`src/rtl/npc_unit_pkg.sv`:
```
// Shared constants for the next-PC unit: reset/exception addresses, fetch window, FSM encoding.
package npc_unit_pkg;

    localparam int unsigned XLEN = 32;

    localparam logic [XLEN-1:0] RESET_PC   = 32'h0000_3000;
    localparam logic [XLEN-1:0] EXC_VECTOR = 32'h0000_4180;
    localparam logic [XLEN-1:0] IM_LO      = 32'h0000_3000;
    localparam logic [XLEN-1:0] IM_HI      = 32'h0000_6FFF;

    localparam logic [1:0] ST_BOOT = 2'd0;
    localparam logic [1:0] ST_RUN  = 2'd1;
    localparam logic [1:0] ST_HOLD = 2'd2;

    localparam logic TRUE  = 1'b1;
    localparam logic FALSE = 1'b0;

endpackage

```
`src/rtl/npc_unit_if.sv`:
```
// Redirect requests from ID/M into the next-PC unit and the fetch address it returns to IF.
interface npc_unit_if;
    import npc_unit_pkg::*;

    logic            stall;
    logic            id_is_branch;
    logic            id_jump;
    logic            id_is_j;
    logic            id_is_jr;
    logic [XLEN-1:0] id_pc;
    logic [15:0]     id_imm16;
    logic [25:0]     id_imm26;
    logic [XLEN-1:0] id_rs_val;
    logic            exc_req;
    logic            eret_req;
    logic [XLEN-1:0] epc;
    logic [XLEN-1:0] if_pc;
    logic            if_valid;
    logic            if_adel;
    logic            redirect;

    modport master (
        output stall, id_is_branch, id_jump, id_is_j, id_is_jr, id_pc,
               id_imm16, id_imm26, id_rs_val, exc_req, eret_req, epc,
        input  if_pc, if_valid, if_adel, redirect
    );

    modport slave (
        input  stall, id_is_branch, id_jump, id_is_j, id_is_jr, id_pc,
               id_imm16, id_imm26, id_rs_val, exc_req, eret_req, epc,
        output if_pc, if_valid, if_adel, redirect
    );

endinterface

```
`src/rtl/npc_unit_target.sv`:
```
// Combinational branch/jump target computation and next-PC priority mux.
module npc_target
    import npc_unit_pkg::*;
(
    input  logic [XLEN-1:0] pc,
    input  logic            stall,
    input  logic            id_is_branch,
    input  logic            id_jump,
    input  logic            id_is_j,
    input  logic            id_is_jr,
    input  logic [XLEN-1:0] id_pc,
    input  logic [15:0]     id_imm16,
    input  logic [25:0]     id_imm26,
    input  logic [XLEN-1:0] id_rs_val,
    input  logic            exc_req,
    input  logic            eret_req,
    input  logic [XLEN-1:0] epc,
    output logic [XLEN-1:0] npc_c,
    output logic            redirect_c,
    output logic            taken_c
);

    logic [XLEN-1:0] id_pc4;
    logic [XLEN-1:0] br_off;

    assign id_pc4 = id_pc + XLEN'(4);
    assign br_off = {{14{id_imm16[15]}}, id_imm16, 2'b00};

    // Exception and eret sit above stall so they can break a held pipeline.
    always_comb begin
        npc_c      = pc + XLEN'(4);
        redirect_c = FALSE;
        taken_c    = FALSE;
        if (exc_req) begin
            npc_c      = EXC_VECTOR;
            redirect_c = TRUE;
        end else if (eret_req) begin
            npc_c      = epc;
            redirect_c = TRUE;
        end else if (stall) begin
            npc_c = pc;
        end else if (id_is_branch && id_jump) begin
            npc_c      = id_pc4 + br_off;
            redirect_c = TRUE;
            taken_c    = TRUE;
        end else if (id_is_j) begin
            npc_c      = {id_pc4[31:28], id_imm26, 2'b00};
            redirect_c = TRUE;
        end else if (id_is_jr) begin
            npc_c      = id_rs_val;
            redirect_c = TRUE;
        end
    end

endmodule

```
`src/rtl/npc_unit.sv`:
```
// Fetch PC register, BOOT/RUN/HOLD FSM and fetch address-error flag.
// Optional NPC_STAT_EN adds saturating taken-branch and redirect counters.
module npc_unit
    import npc_unit_pkg::*;
(
    input  logic            clk,
    input  logic            rst_n,
    npc_unit_if.slave       bus
`ifdef NPC_STAT_EN
    ,
    output logic [XLEN-1:0] stat_taken,
    output logic [XLEN-1:0] stat_redirect
`endif
);

    logic [1:0]      state_q;
    logic [1:0]      state_d;
    logic [XLEN-1:0] pc_q;
    logic            valid_q;
    logic            redirect_q;
    logic [XLEN-1:0] npc_c;
    logic            redirect_c;
    logic            taken_c;
    logic            hold_c;

    npc_target u_target (
        .pc          (pc_q),
        .stall       (bus.stall),
        .id_is_branch(bus.id_is_branch),
        .id_jump     (bus.id_jump),
        .id_is_j     (bus.id_is_j),
        .id_is_jr    (bus.id_is_jr),
        .id_pc       (bus.id_pc),
        .id_imm16    (bus.id_imm16),
        .id_imm26    (bus.id_imm26),
        .id_rs_val   (bus.id_rs_val),
        .exc_req     (bus.exc_req),
        .eret_req    (bus.eret_req),
        .epc         (bus.epc),
        .npc_c       (npc_c),
        .redirect_c  (redirect_c),
        .taken_c     (taken_c)
    );

    assign hold_c = bus.stall && !bus.exc_req && !bus.eret_req;

    always_comb begin
        state_d = state_q;
        case (state_q)
            ST_BOOT: state_d = ST_RUN;
            ST_RUN:  if (hold_c)  state_d = ST_HOLD;
            ST_HOLD: if (!hold_c) state_d = ST_RUN;
            default: state_d = ST_BOOT;
        endcase
    end

    // BOOT keeps the reset PC for one edge so the first real fetch is RESET_PC.
    always_ff @(posedge clk or negedge rst_n) begin
        if (!rst_n) begin
            state_q    <= ST_BOOT;
            pc_q       <= RESET_PC;
            valid_q    <= FALSE;
            redirect_q <= FALSE;
        end else begin
            state_q <= state_d;
            if (state_q == ST_BOOT) begin
                pc_q       <= RESET_PC;
                valid_q    <= TRUE;
                redirect_q <= FALSE;
            end else begin
                pc_q       <= npc_c;
                redirect_q <= redirect_c;
            end
        end
    end

    assign bus.if_pc    = pc_q;
    assign bus.if_valid = valid_q;
    assign bus.redirect = redirect_q;
    assign bus.if_adel  = valid_q && ((pc_q[1:0] != 2'b00) || (pc_q < IM_LO) || (pc_q > IM_HI));

`ifdef NPC_STAT_EN
    logic            active_c;
    logic [XLEN-1:0] taken_q;
    logic [XLEN-1:0] redir_cnt_q;

    assign active_c = (state_q != ST_BOOT);

    always_ff @(posedge clk or negedge rst_n) begin
        if (!rst_n) begin
            taken_q     <= '0;
            redir_cnt_q <= '0;
        end else begin
            if (active_c && taken_c && (taken_q != '1))
                taken_q <= taken_q + XLEN'(1);
            if (active_c && redirect_c && (redir_cnt_q != '1))
                redir_cnt_q <= redir_cnt_q + XLEN'(1);
        end
    end

    assign stat_taken    = taken_q;
    assign stat_redirect = redir_cnt_q;
`endif

endmodule
```
`src/flat_wrapper.sv`:
```
// flat-port wrapper written by rule: the top's interface ports become plain ports
module npc_unit_flat import npc_unit_pkg::*;
  (clk, rst_n, bus_stall, bus_id_is_branch, bus_id_jump, bus_id_is_j, bus_id_is_jr, bus_id_pc, bus_id_imm16, bus_id_imm26, bus_id_rs_val, bus_exc_req, bus_eret_req, bus_epc, bus_if_pc, bus_if_valid, bus_if_adel, bus_redirect);
  npc_unit_if bus_i ();
  input  logic clk;
  input  logic rst_n;
  input wire logic [$bits(bus_i.stall)-1:0] bus_stall;
  input wire logic [$bits(bus_i.id_is_branch)-1:0] bus_id_is_branch;
  input wire logic [$bits(bus_i.id_jump)-1:0] bus_id_jump;
  input wire logic [$bits(bus_i.id_is_j)-1:0] bus_id_is_j;
  input wire logic [$bits(bus_i.id_is_jr)-1:0] bus_id_is_jr;
  input wire logic [$bits(bus_i.id_pc)-1:0] bus_id_pc;
  input wire logic [$bits(bus_i.id_imm16)-1:0] bus_id_imm16;
  input wire logic [$bits(bus_i.id_imm26)-1:0] bus_id_imm26;
  input wire logic [$bits(bus_i.id_rs_val)-1:0] bus_id_rs_val;
  input wire logic [$bits(bus_i.exc_req)-1:0] bus_exc_req;
  input wire logic [$bits(bus_i.eret_req)-1:0] bus_eret_req;
  input wire logic [$bits(bus_i.epc)-1:0] bus_epc;
  output wire logic [$bits(bus_i.if_pc)-1:0] bus_if_pc;
  output wire logic [$bits(bus_i.if_valid)-1:0] bus_if_valid;
  output wire logic [$bits(bus_i.if_adel)-1:0] bus_if_adel;
  output wire logic [$bits(bus_i.redirect)-1:0] bus_redirect;
  assign bus_i.stall = bus_stall;
  assign bus_i.id_is_branch = bus_id_is_branch;
  assign bus_i.id_jump = bus_id_jump;
  assign bus_i.id_is_j = bus_id_is_j;
  assign bus_i.id_is_jr = bus_id_is_jr;
  assign bus_i.id_pc = bus_id_pc;
  assign bus_i.id_imm16 = bus_id_imm16;
  assign bus_i.id_imm26 = bus_id_imm26;
  assign bus_i.id_rs_val = bus_id_rs_val;
  assign bus_i.exc_req = bus_exc_req;
  assign bus_i.eret_req = bus_eret_req;
  assign bus_i.epc = bus_epc;
  assign bus_if_pc = bus_i.if_pc;
  assign bus_if_valid = bus_i.if_valid;
  assign bus_if_adel = bus_i.if_adel;
  assign bus_redirect = bus_i.redirect;
  npc_unit u_core (.clk(clk), .rst_n(rst_n), .bus(bus_i));
endmodule
```
`config.mk`:
```
export PLATFORM = asap7
export DESIGN_NAME = npc_unit_flat
export DESIGN_NICKNAME = d
export VERILOG_FILES = /design/src/rtl/npc_unit_pkg.sv /design/src/rtl/npc_unit_if.sv /design/src/rtl/npc_unit_target.sv /design/src/rtl/npc_unit.sv /design/src/flat_wrapper.sv
export SDC_FILE = /design/constraint.sdc
export NUM_CORES = 1
export LEC_CHECK = 0
export ABC_CLOCK_PERIOD_IN_PS = 570
export BUFFER_PORTS_ARGS = -buffer_cell BUFx4_ASAP7_75t_R
export CAP_MARGIN = 20
export CORE_MARGIN = 1.5
export CORE_UTILIZATION = 35
export CORNER = TC
export CTS_BUF_LIST = BUFx8_ASAP7_75t_R
export DETAILED_ROUTE_END_ITERATION = 10
export PLACE_DENSITY = 0.55
export SLEW_MARGIN = 5
export SYNTH_ARGS = -nofsm -noshare
export SYNTH_HDL_FRONTEND = slang
export SYNTH_SLANG_ARGS = --single-unit
```
`constraint.sdc`:
```
# times in ps, capacitances in fF
create_clock -name clk -period 570 [get_ports clk]
set_input_delay 0 -clock clk [delete_from_list [all_inputs] [get_ports clk]]
set_output_delay 0 -clock clk [all_outputs]
set_load 2 [all_outputs]
```
==> flow_summary.json, run 1 <==
{
  "dr_wl_m3_mm": 1.36,
  "status": "completed",
  "tightest_slew_ps": 217,
  "grt-ovfl-total": 0,
  "period_needed_ps": 474,
  "first_pass_iters": 4,
  "synthFlopType": "DFFASRHQNx1",
  "dieArea_um2": 404,
  "clockBufferDepth": 2,
  "period_share_pct": 83.2,
  "wl_m2_mm": 1.36,
  "finalWeightedCongestion": 0.575,
  "ys_seq_area_share_pct": 13.3,
  "multi_input_area_um2": 80.3,
  "synth.avg_cell_area_um2": 0.117,
  "synth_top_area_cell": "DFFASRHQNx1",
  "dieHeight_um": 20.1,
  "cp-start-kind": "flop",
  "syn2layout_area_growth_pct": 21.2,
  "cp_common_cell": "OR5x1",
  "finalMaxSlewViolations": 0,
  "worst_setup_path_end_kind": "flop",
  "syn_area_um2": 102,
  "setup-violations-final": 0,
  "min_path_type": "in2reg",
  "p_per_area_mw_per_mm2": 2900,
  "finalWirelength_mm": 3.15,
  "core_area_um2": 286,
  "cts_sinks": 36,
  "grt_max_degree": 37,
  "rr_endpoint": "u_core.bus.if_pc[31]",
  "slew_headroom_pct": 32.3,
  "die_w_um": 20.1,
  "wl_m4_um": 267,
  "ys_async_sr_fraction_pct": 100,
  "ys_top_cells_by_count": "INVx1, XNOR2x2, AO21x1",
  "synthCells": 879,
  "yosys.area.top_type_share_pct": 13.3,
  "grt_pass1_vias": 8295,
  "clock_latency_ps": 48,
  "power_mw": 0.360,
  "dp_hpwl_mm": 2.53,
  "fin_nets": 1212,
  "tritoncts": "built",
  "ys_seq_elements": 36,
  "cp_cell_sequence": "OR5x1 > OR5x1 > OR3x1 > OR4x1 > NOR2x1 > XNOR2x2 > AO222x2 > AO21x1 > OA211x2 > AO221x2",
  "r2r_setup_slack_ps": 96,
  "clkTransAtPathRegs_ps": 16,
  "htreeDepth": 2,
  "numCtsBuffers": 5,
  "max-vdd-ir-drop_mv": 0.966,
  "vias_per_cell": 7.74,
  "start_util_pct": 35.9,
  "critPathRequiredTime_ps": 613,
  "r2r_cells": 10,
  "synth_area_leaders": "DFFASRHQNx1, XNOR2x2, AO21x1",
  "wl_per_cell_um": 2.65,
  "crit_slowest_cell": "DFFASRHQNx1",
  "endpoint": "u_core.bus.if_pc[31]",
  "leakage_nw": 97.2,
  "max_stage_delay_ps": 76,
  "cts_root_buf": "BUFx8",
  "ios": 182,
  "hold_violations": 0,
  "drive_gt1_share_pct": 46.1,
  "drcViolationCount": 0,
  "worstSetupStartpoint": "u_core.bus.if_pc[2]",
  "port_buffers": 181,
  "worst-endpoint-arrival_ps": 518,
  "drt-initial-drc-count": 258,
  "rsz0062_at_grt": "no",
  "fin_tns_setup_ps": 0,
  "grt_usage_pct": 9.11,
  "rows": 62,
  "seqCellArea_um2": 13.6,
  "grt_pass1_wl_mm": 4.75,
  "synth.distinct_cells": 44,
  "drv_cap": 0,
  "cts_setup_buffers": 0,
  "vias": 9201,
  "skew_ps": 2.59,
  "crit_type": "reg2reg",
  "antenna_left": 0,
  "diodes": 0,
  "fill_cells": 1576,
  "reg2reg_from": "u_core.bus.if_pc[2]",
  "yosys_warnings": 1,
  "cp_max_fo": 5,
  "fmax_mhz": 2110,
  "synth.most_common_cell": "INVx1"
}
area by class of cell:
type	count	share of cell area, %
clock buffer	6	0.845
clock inverter	2	0.0939
inverter	79	2.78
multi-input combinational	699	64.7
sequential	36	11.0
tap	124	2.91
tie	36	1.27
timing repair buffer	206	16.5
per-stage QoR:
stage                     hold slack (ps)  utilization [%]  area (um2)  cells  worst slack (ps)
after floorplan                     -26.7                -         104    914              81.5
after global placement               21.1             42.7         122   1165              70.8
after detailed placement             21.3             42.7         122   1165              65.3
after CTS                           0.128             43.4         124   1186              93.5
after global routing                0.107             43.5         124   1188              82.6
final                                1.28             43.5         124   1188              95.7
layer usage:
| metal | part of all wire [%] | GRT usage (%) | up-vias |
|---|---|---|---|
| M6 | 0 | 0 | 0 |
| M1 | - | - | 3567 |
| M7 | 0 | 0 | - |
| M4 | 8.5 | 2.17 | 99 |
| M5 | 5.1 | 2.95 | 0 |
| M3 | 43 | 16.4 | 529 |
| M2 | 43 | 23.0 | 5006 |
worst min-delay path by stage:
| stage | start | end | slack [ps] | depth (start not counted) |
|---|---|---|---|---|
| 5_1_grt | bus_epc[17] | u_core.bus.if_pc[17] | 0.1 | 4 |
| 3_3_place_gp | rst_n | u_core.bus.if_pc[5] | 21 | 1 |
| 4_1_cts | bus_epc[1] | u_core.bus.if_pc[1] | 0.1 | 3 |
| 3_5_place_dp | rst_n | u_core.bus.if_pc[4] | 21 | 1 |
| 6_report | bus_epc[17] | u_core.bus.if_pc[17] | 1 | 4 |
| 2_1_floorplan | rst_n | u_core.bus.if_pc[12] | -27 | 0 |
worst max-delay path: cells and delay by family (launching register included):
family | cells | cell delay, ps
and+or+nand+nor | 5 | 219
xor gates and xnor gates | 1 | 38
DFF | 1 | 76
AOI/OAI and AO/OA | 4 | 135
layout by cell type, fill, tap and decap left out, types with 14 or more instances in the layout:
cell type,synthesis,routed
AND2x2,46,46
AND3x1,46,46
AND4x1,38,38
AO21x1,72,72
AO221x1,19,19
AO32x1,23,23
BUFx2,49,15
BUFx4,0,181
DFFASRHQNx1,36,36
INVx1,79,79
NAND2x1,52,52
NOR2x1,14,14
OA211x2,39,39
OA21x2,41,41
OAI21x1,35,35
OR2x2,30,30
OR3x1,40,40
OR4x1,21,21
TIEHIx1,1,36
XNOR2x2,73,73
flip-flops by register name, indices dropped and copies added (netlist names):
signal               flops
u_core.bus.if_valid      1
u_core.state_q           2
u_core.bus.if_pc        32
u_core.bus.redirect      1
logic make-up (layout without fill, tap and decap cells):
| logic type | after synthesis | count (layout) | share of synthesized area, % |
|---|---|---|---|
| simple gates | 320 | 320 | 30.3 |
| compound gates | 287 | 287 | 33.7 |
| buf+inv | 143 | 293 | 8.26 |
| xor+xnor | 85 | 85 | 13.3 |
| flops | 36 | 36 | 13.3 |
| fa+ha+maj | 7 | 7 | 1.04 |
| other cells | 1 | 36 | 0.0427 |
report_power, final:
part / switching [mW] / internal, mW
Sequential: 0.00995 / 0.0643
Clock: 0.0275 / 0.0366
Combinational: 0.102 / 0.119
Total: 0.140 / 0.220
repair_timing:
item,4_1_cts,5_1_grt
resized for setup,0,0
endpoints found under the hold margin,45,2
hold buffers,13,2
Note: power is estimated with default switching activity, not from simulation.
==> run 2, diff against run 1 <==
--- a/config.mk
+++ b/config.mk
@@ -5,7 +5,8 @@
 export SDC_FILE = /design/constraint.sdc
 export NUM_CORES = 1
 export LEC_CHECK = 0
-export ABC_CLOCK_PERIOD_IN_PS = 570
+export ABC_AREA = 1
+export ABC_CLOCK_PERIOD_IN_PS = 441
 export BUFFER_PORTS_ARGS = -buffer_cell BUFx4_ASAP7_75t_R
 export CAP_MARGIN = 20
 export CORE_MARGIN = 1.5
==> constraint.sdc (replaced) <==
# times in ps, capacitances in fF
create_clock -name clk -period 441 [get_ports clk]
set_input_delay 0 -clock clk [delete_from_list [all_inputs] [get_ports clk]]
set_output_delay 0 -clock clk [all_outputs]
set_load 2 [all_outputs]
==> run 2 against run 1 <==
  * Wire length down 4.3%
  * Setup slack worse by 75 ps
  * Clock power up 33%
  * Critical path depth up 5
  * Total power up 34%
  * Cell count up 11%
==> flow_summary.json, run 2 <==
{
  "numCtsBuffers": 5,
  "finalWirelength_mm": 3.02,
  "finalMaxSlewViolations": 0,
  "design_area_um2": 132,
  "dieArea_um2": 416,
  "worst-endpoint-arrival_ps": 449,
  "synth.avg_cell_area_um2": 0.111,
  "crit_type": "reg2reg",
  "setup-violations-final": 0,
  "period_share_pct": 95.3,
  "hold_violations": 0,
  "synthCells": 954,
  "cts_setup_buffers": 0,
  "rows": 63,
  "crit_buf_inv": 2,
  "period_needed_ps": 420,
  "first_pass_iters": 4,
  "drive_gt1_share_pct": 33.5,
  "fin_tns_setup_ps": 0,
  "vias": 9268,
  "synth_area_leaders": "DFFASRHQNx1, OAI21x1, NAND2x1",
  "synth_top_area_cell": "DFFASRHQNx1",
  "p_per_area_mw_per_mm2": 3650,
  "grt_pass1_vias": 8385,
  "max_stage_delay_ps": 68,
  "dp_hpwl_mm": 2.54,
  "max-vdd-ir-drop_mv": 1.14,
  "drt-initial-drc-count": 121,
  "ys_seq_area_share_pct": 12.9,
  "grt.m4_usage_pct": 1.51,
  "syn_area_um2": 106,
  "cp_cell_sequence": "INVx1 > AND3x1 > INVx2 > NOR2x1 > NAND2x1 > NOR2x2 > AND2x2 > NAND2x1 > NOR2x1 > NAND2x1 > XOR2x2 > AO21x1 > AO21x1 > AOI21x1 > OAI21x1",
  "critical_path.top_delay_family": "simple AND/OR/NAND/NOR gates",
  "rr_endpoint": "u_core.bus.if_pc[19]",
  "cp_max_fo": 5,
  "vias_per_cell": 7.00,
  "synth.distinct_cells": 39,
  "grt_pass1_wl_mm": 4.57,
  "r2r_setup_slack_ps": 21,
  "hold_start": "bus_epc[7]",
  "clock_latency_ps": 49,
  "r2r_cells": 15,
  "finalWeightedCongestion": 0.568,
  "core_area_um2": 295,
  "power_mw": 0.482,
  "rsz0062_at_grt": "no",
  "final_common_cell": "BUFx4",
  "cts_sinks": 36,
  "drv_cap": 0,
  "clkTransAtPathRegs_ps": 16,
  "min_path_type": "in2reg",
  "tritoncts": "built",
  "start_util_pct": 35.9,
  "placed_area_um2": 128,
  "critPathRequiredTime_ps": 470,
  "leakage_nw": 96.3,
  "mostFrequentLayoutCells": "BUFx4, INVx1, NAND2x1",
  "slew_headroom_pct": 38.5,
  "skew_ps": 2.78,
  "cts_root_buf": "BUFx8",
  "grt_usage_pct": 8.63,
  "clockBufferDepth": 2,
  "fin_nets": 1346,
  "dieHeight_um": 20.4,
  "die_w_um": 20.4,
  "ys_async_sr_fraction_pct": 100,
  "largest_reg_flops": 32,
  "port_buffers": 181,
  "worst_setup_path_end_kind": "flop",
  "antenna_left": 0,
  "yosys.area.top_type_share_pct": 12.9,
  "synth.most_common_cell": "INVx1",
  "tightest_slew_ps": 197,
  "ys_top_cells_by_count": "INVx1, NAND2x1, OAI21x1",
  "min_to": "u_core.bus.if_pc[7]",
  "gr-max-usage-layer": "M2",
  "synthFlopType": "DFFASRHQNx1",
  "hold_ws_ps": 1.82,
  "grt_max_degree": 46,
  "cp-start-kind": "flop",
  "cp_common_cell": "NAND2x1",
  "status": "completed",
  "htreeDepth": 2,
  "wl_per_cell_um": 2.28,
  "diodes": 0,
  "ios": 182,
  "grtUsagem3_pct": 16.2,
  "syn2layout_area_growth_pct": 24.9,
  "grt-ovfl-total": 0,
  "hold_depth": 4,
  "yosys_warnings": 1,
  "fin_ws_ps": 20.7,
  "reg2reg_from": "u_core.bus.if_pc[2]",
  "drcViolationCount": 0,
  "crit_slowest_cell": "DFFASRHQNx1",
  "fmax_mhz": 2380,
  "place_ws_ps": 3.08,
  "grt_use_m2_pct": 22.2,
  "ys_seq_elements": 36
}
==> run 2: through the flow <==
step	util (%)	std cells
6_report	44.8	1324
5_1_grt	44.8	1324
4_1_cts	44.8	1323
3_5_place_dp	43.3	1272
3_3_place_gp	43.3	1272
2_1_floorplan	-	989
==> run 2: logic make-up (layout without fill, tap and decap cells) <==
kind of cell    Yosys count  count (layout)  synth area share [%]
other cells               1              36                0.0413
compound gates          323             323                  34.6
fa+ha+maj                 4               4                 0.634
xor+xnor                 59              59                  8.97
flops                    36              36                  12.9
buf+inv                 170             379                  8.31
simple gates            361             361                  34.6
==> run 2: repair_timing <==
action                                  in CTS  in global routing
endpoints found under the setup margin       0                  5
endpoints found under the hold margin       60                  1
resized for setup                            0                  3
hold buffers                                43                  1
==> run 2: final cells by class <==
cell class	count	area, um2
repair buffers	235	22.6
clock buffers	6	1.05
fillers	1663	163
tie cells	36	1.57
multi-input cells	747	83.5
clock inverters	2	0.131
flip-flops and latches	36	13.6
well taps	126	3.67
inverters	136	6.04
==> run 2: worst min-delay path, cell delays in order <==
cell	delay [ps]
BUFx4	22
NAND2x1	9
AND3x1	25
OAI22x1	9
==> run 2: how the worst max path moves through the flow <==
stage	cells past startpoint	from	end
final	15	u_core.bus.if_pc[2]	u_core.bus.if_pc[19]
after global routing	15	u_core.bus.if_pc[2]	u_core.bus.if_pc[19]
after CTS	15	u_core.bus.if_pc[2]	u_core.bus.if_pc[25]
after detailed placement	15	u_core.bus.if_pc[2]	u_core.bus.if_pc[25]
after global placement	15	u_core.bus.if_pc[2]	u_core.bus.if_pc[25]
after floorplan	15	u_core.bus.if_pc[2]	u_core.bus.if_pc[29]
==> run 2: power breakdown <==
part / internal, mW / switching (mW)
sequential: 0.0828 / 0.0115
combinational: 0.140 / 0.163
clock: 0.0477 / 0.0373
total: 0.270 / 0.212
==> run 2: routing by layer <==
layer	routed length, um	vias to the layer above	part of all wire (%)
M1	-	3619	-
M2	1320	5085	44
M3	1340	468	44
M4	224	96	7.4
M5	131	0	4.3
M6	0	0	0
M7	0	-	0
==> run 3, diff against run 2 <==
--- a/config.mk
+++ b/config.mk
@@ -5,7 +5,6 @@
 export SDC_FILE = /design/constraint.sdc
 export NUM_CORES = 1
 export LEC_CHECK = 0
-export ABC_AREA = 1
 export ABC_CLOCK_PERIOD_IN_PS = 441
 export BUFFER_PORTS_ARGS = -buffer_cell BUFx4_ASAP7_75t_R
 export CAP_MARGIN = 20
==> run 3 against run 2 <==
  * The flow now finishes with violations (negative setup slack)
  * First-iteration DRC count is 25% higher
  * Clock skew increased by 0.17 ps
  * Sequential share of layout area up 0.27 points
  * Final area is 2.5% lower
  * Clock-buffer cell count is 1 lower
  * Setup slack worse by 21 ps
  * Non-clock buffer count grew 23
  * Highest routed layer unchanged
  * Total power shrank 1.7%
  * Hold slack worse by 0.48 ps
  * Die area is 2.7% lower
  * Via count grew 3.2%
==> flow_summary.json, run 3 (synthesis results as in run 1) <==
{
  "status": "finished, violations left",
  "violations": "negative setup slack",
  "finalWirelength_mm": 3.19,
  "p_per_area_mw_per_mm2": 3680,
  "fmax_mhz": 2260,
  "drt-initial-drc-count": 151,
  "antenna_left": 0,
  "period_needed_ps": 442,
  "grt_max_degree": 37,
  "cts_root_buf": "BUFx8",
  "placed_area_um2": 127,
  "fill_cells": 1629,
  "setup-violations-final": 1,
  "clockBufferDepth": 2,
  "mostFrequentLayoutCells": "BUFx4, INVx1, XNOR2x2",
  "dp_hpwl_mm": 2.59,
  "first_pass_iters": 4,
  "drv_cap": 0,
  "place_ws_ps": -4.87,
  "rows": 62,
  "tritoncts": "built",
  "port_buffers": 181,
  "grt_usage_pct": 9.14,
  "grt-ovfl-total": 0,
  "hold_violations": 0,
  "fin_ws_ps": -0.637,
  "numCtsBuffers": 5,
  "core_area_um2": 286,
  "design_area_um2": 129,
  "leakage_nw": 105,
  "seqCellArea_um2": 13.6,
  "final_common_cell": "BUFx4",
  "diodes": 0,
  "wl_m4_um": 250,
  "slew_headroom_pct": 43.6,
  "min_path_type": "in2reg",
  "dp_cells": 1217,
  "drcViolationCount": 0,
  "clock_latency_ps": 49,
  "wl_m2_mm": 1.41,
  "drive_gt1_share_pct": 48.7,
  "critPathRequiredTime_ps": 484,
  "cts_sinks": 36,
  "cts_setup_buffers": 0,
  "tightest_slew_ps": 180,
  "rsz0062_at_grt": "yes",
  "power_mw": 0.474,
  "syn2layout_area_growth_pct": 25.8,
  "period_share_pct": 100,
  "cp_max_fo": 2,
  "worst_setup_path_end_kind": "flop",
  "htreeDepth": 2,
  "cp-start-kind": "flop",
  "dieHeight_um": 20.1,
  "vias": 9561,
  "max-vdd-ir-drop_mv": 1.42,
  "vias_per_cell": 7.71,
  "grt_pass1_vias": 8371,
  "hold_ws_ps": 1.35,
  "crit_type": "reg2reg",
  "dr_wl_m3_mm": 1.37,
  "multi_input_area_um2": 80.3,
  "die_w_um": 20.1,
  "ios": 182,
  "finalMaxSlewViolations": 0,
  "wl_per_cell_um": 2.57,
  "clkTransAtPathRegs_ps": 17,
  "cts_resized": 0,
  "dieArea_um2": 404,
  "worst-endpoint-arrival_ps": 485,
  "grt_pass1_wl_mm": 4.80,
  "fin_nets": 1264,
  "layout.cells.non_filler": 1240,
  "finalWeightedCongestion": 0.590,
  "start_util_pct": 35.9,
  "largest_reg_flops": 32,
  "skew_ps": 2.95,
  "r2r_setup_slack_ps": -0.6
}
## run 3: final cells by class
type	count	share of cell area, %
clock inverters	3	0.136
flip-flops and latches	36	10.6
tie cells	36	1.22
clock buffers	5	0.679
multi-input cells	699	62.3
inverters	79	2.68
repair buffers	258	19.6
well taps	124	2.81
## run 3: metal layers
layer	track usage, %	vias up	share of wire (%)
M1	-	3670	-
M2	23.9	5229	44
M3	16.0	560	43
M4	1.76	102	7.8
M5	3.00	0	5.0
M6	0	0	0
M7	0	-	0
## run 3: through the flow
stage | util, % | TNS, ps
after CTS | 45.1 | -1.48
after floorplan | - | -66.9
after global routing | 45.1 | -15.9
after detailed placement | 44.4 | -15.0
after global placement | 44.4 | -4.51
final | 45.1 | -0.637
## run 3: repair_timing
item	in CTS	in global routing
endpoints found under the setup margin	1	2
gates cloned	0	0
endpoints found under the hold margin	45	0
hold buffers	15	0
## run 3: worst paths after layout
path / startpoint / cells past startpoint / end
worst max-delay path: u_core.bus.if_pc[6] / 10 / u_core.bus.if_pc[31]
worst max register to register: u_core.bus.if_pc[6] / 10 / u_core.bus.if_pc[31]
max in group asynchronous: rst_n / 3 / u_core.bus.if_pc[13]
worst min register to register: u_core.bus.if_valid / 1 / u_core.bus.if_valid
worst min-delay path: bus_epc[7] / 4 / u_core.bus.if_pc[7]
min in group asynchronous: rst_n / 3 / u_core.bus.if_pc[4]
## run 3: critical path, stage by stage (launching register included)
cell	delay, ps
DFFASRHQNx1	62
OR5x1	56
OR5x1	48
OR3x1	38
OR4x1	47
NOR2x1	15
XNOR2x2	38
AO222x2	41
AO21x1	21
OA211x2	34
AO221x2	36
## run 3: where the power goes
group | switching, mW | internal [mW]
clock network | 0.0370 | 0.0405
logic | 0.138 | 0.165
registers | 0.00963 | 0.0830
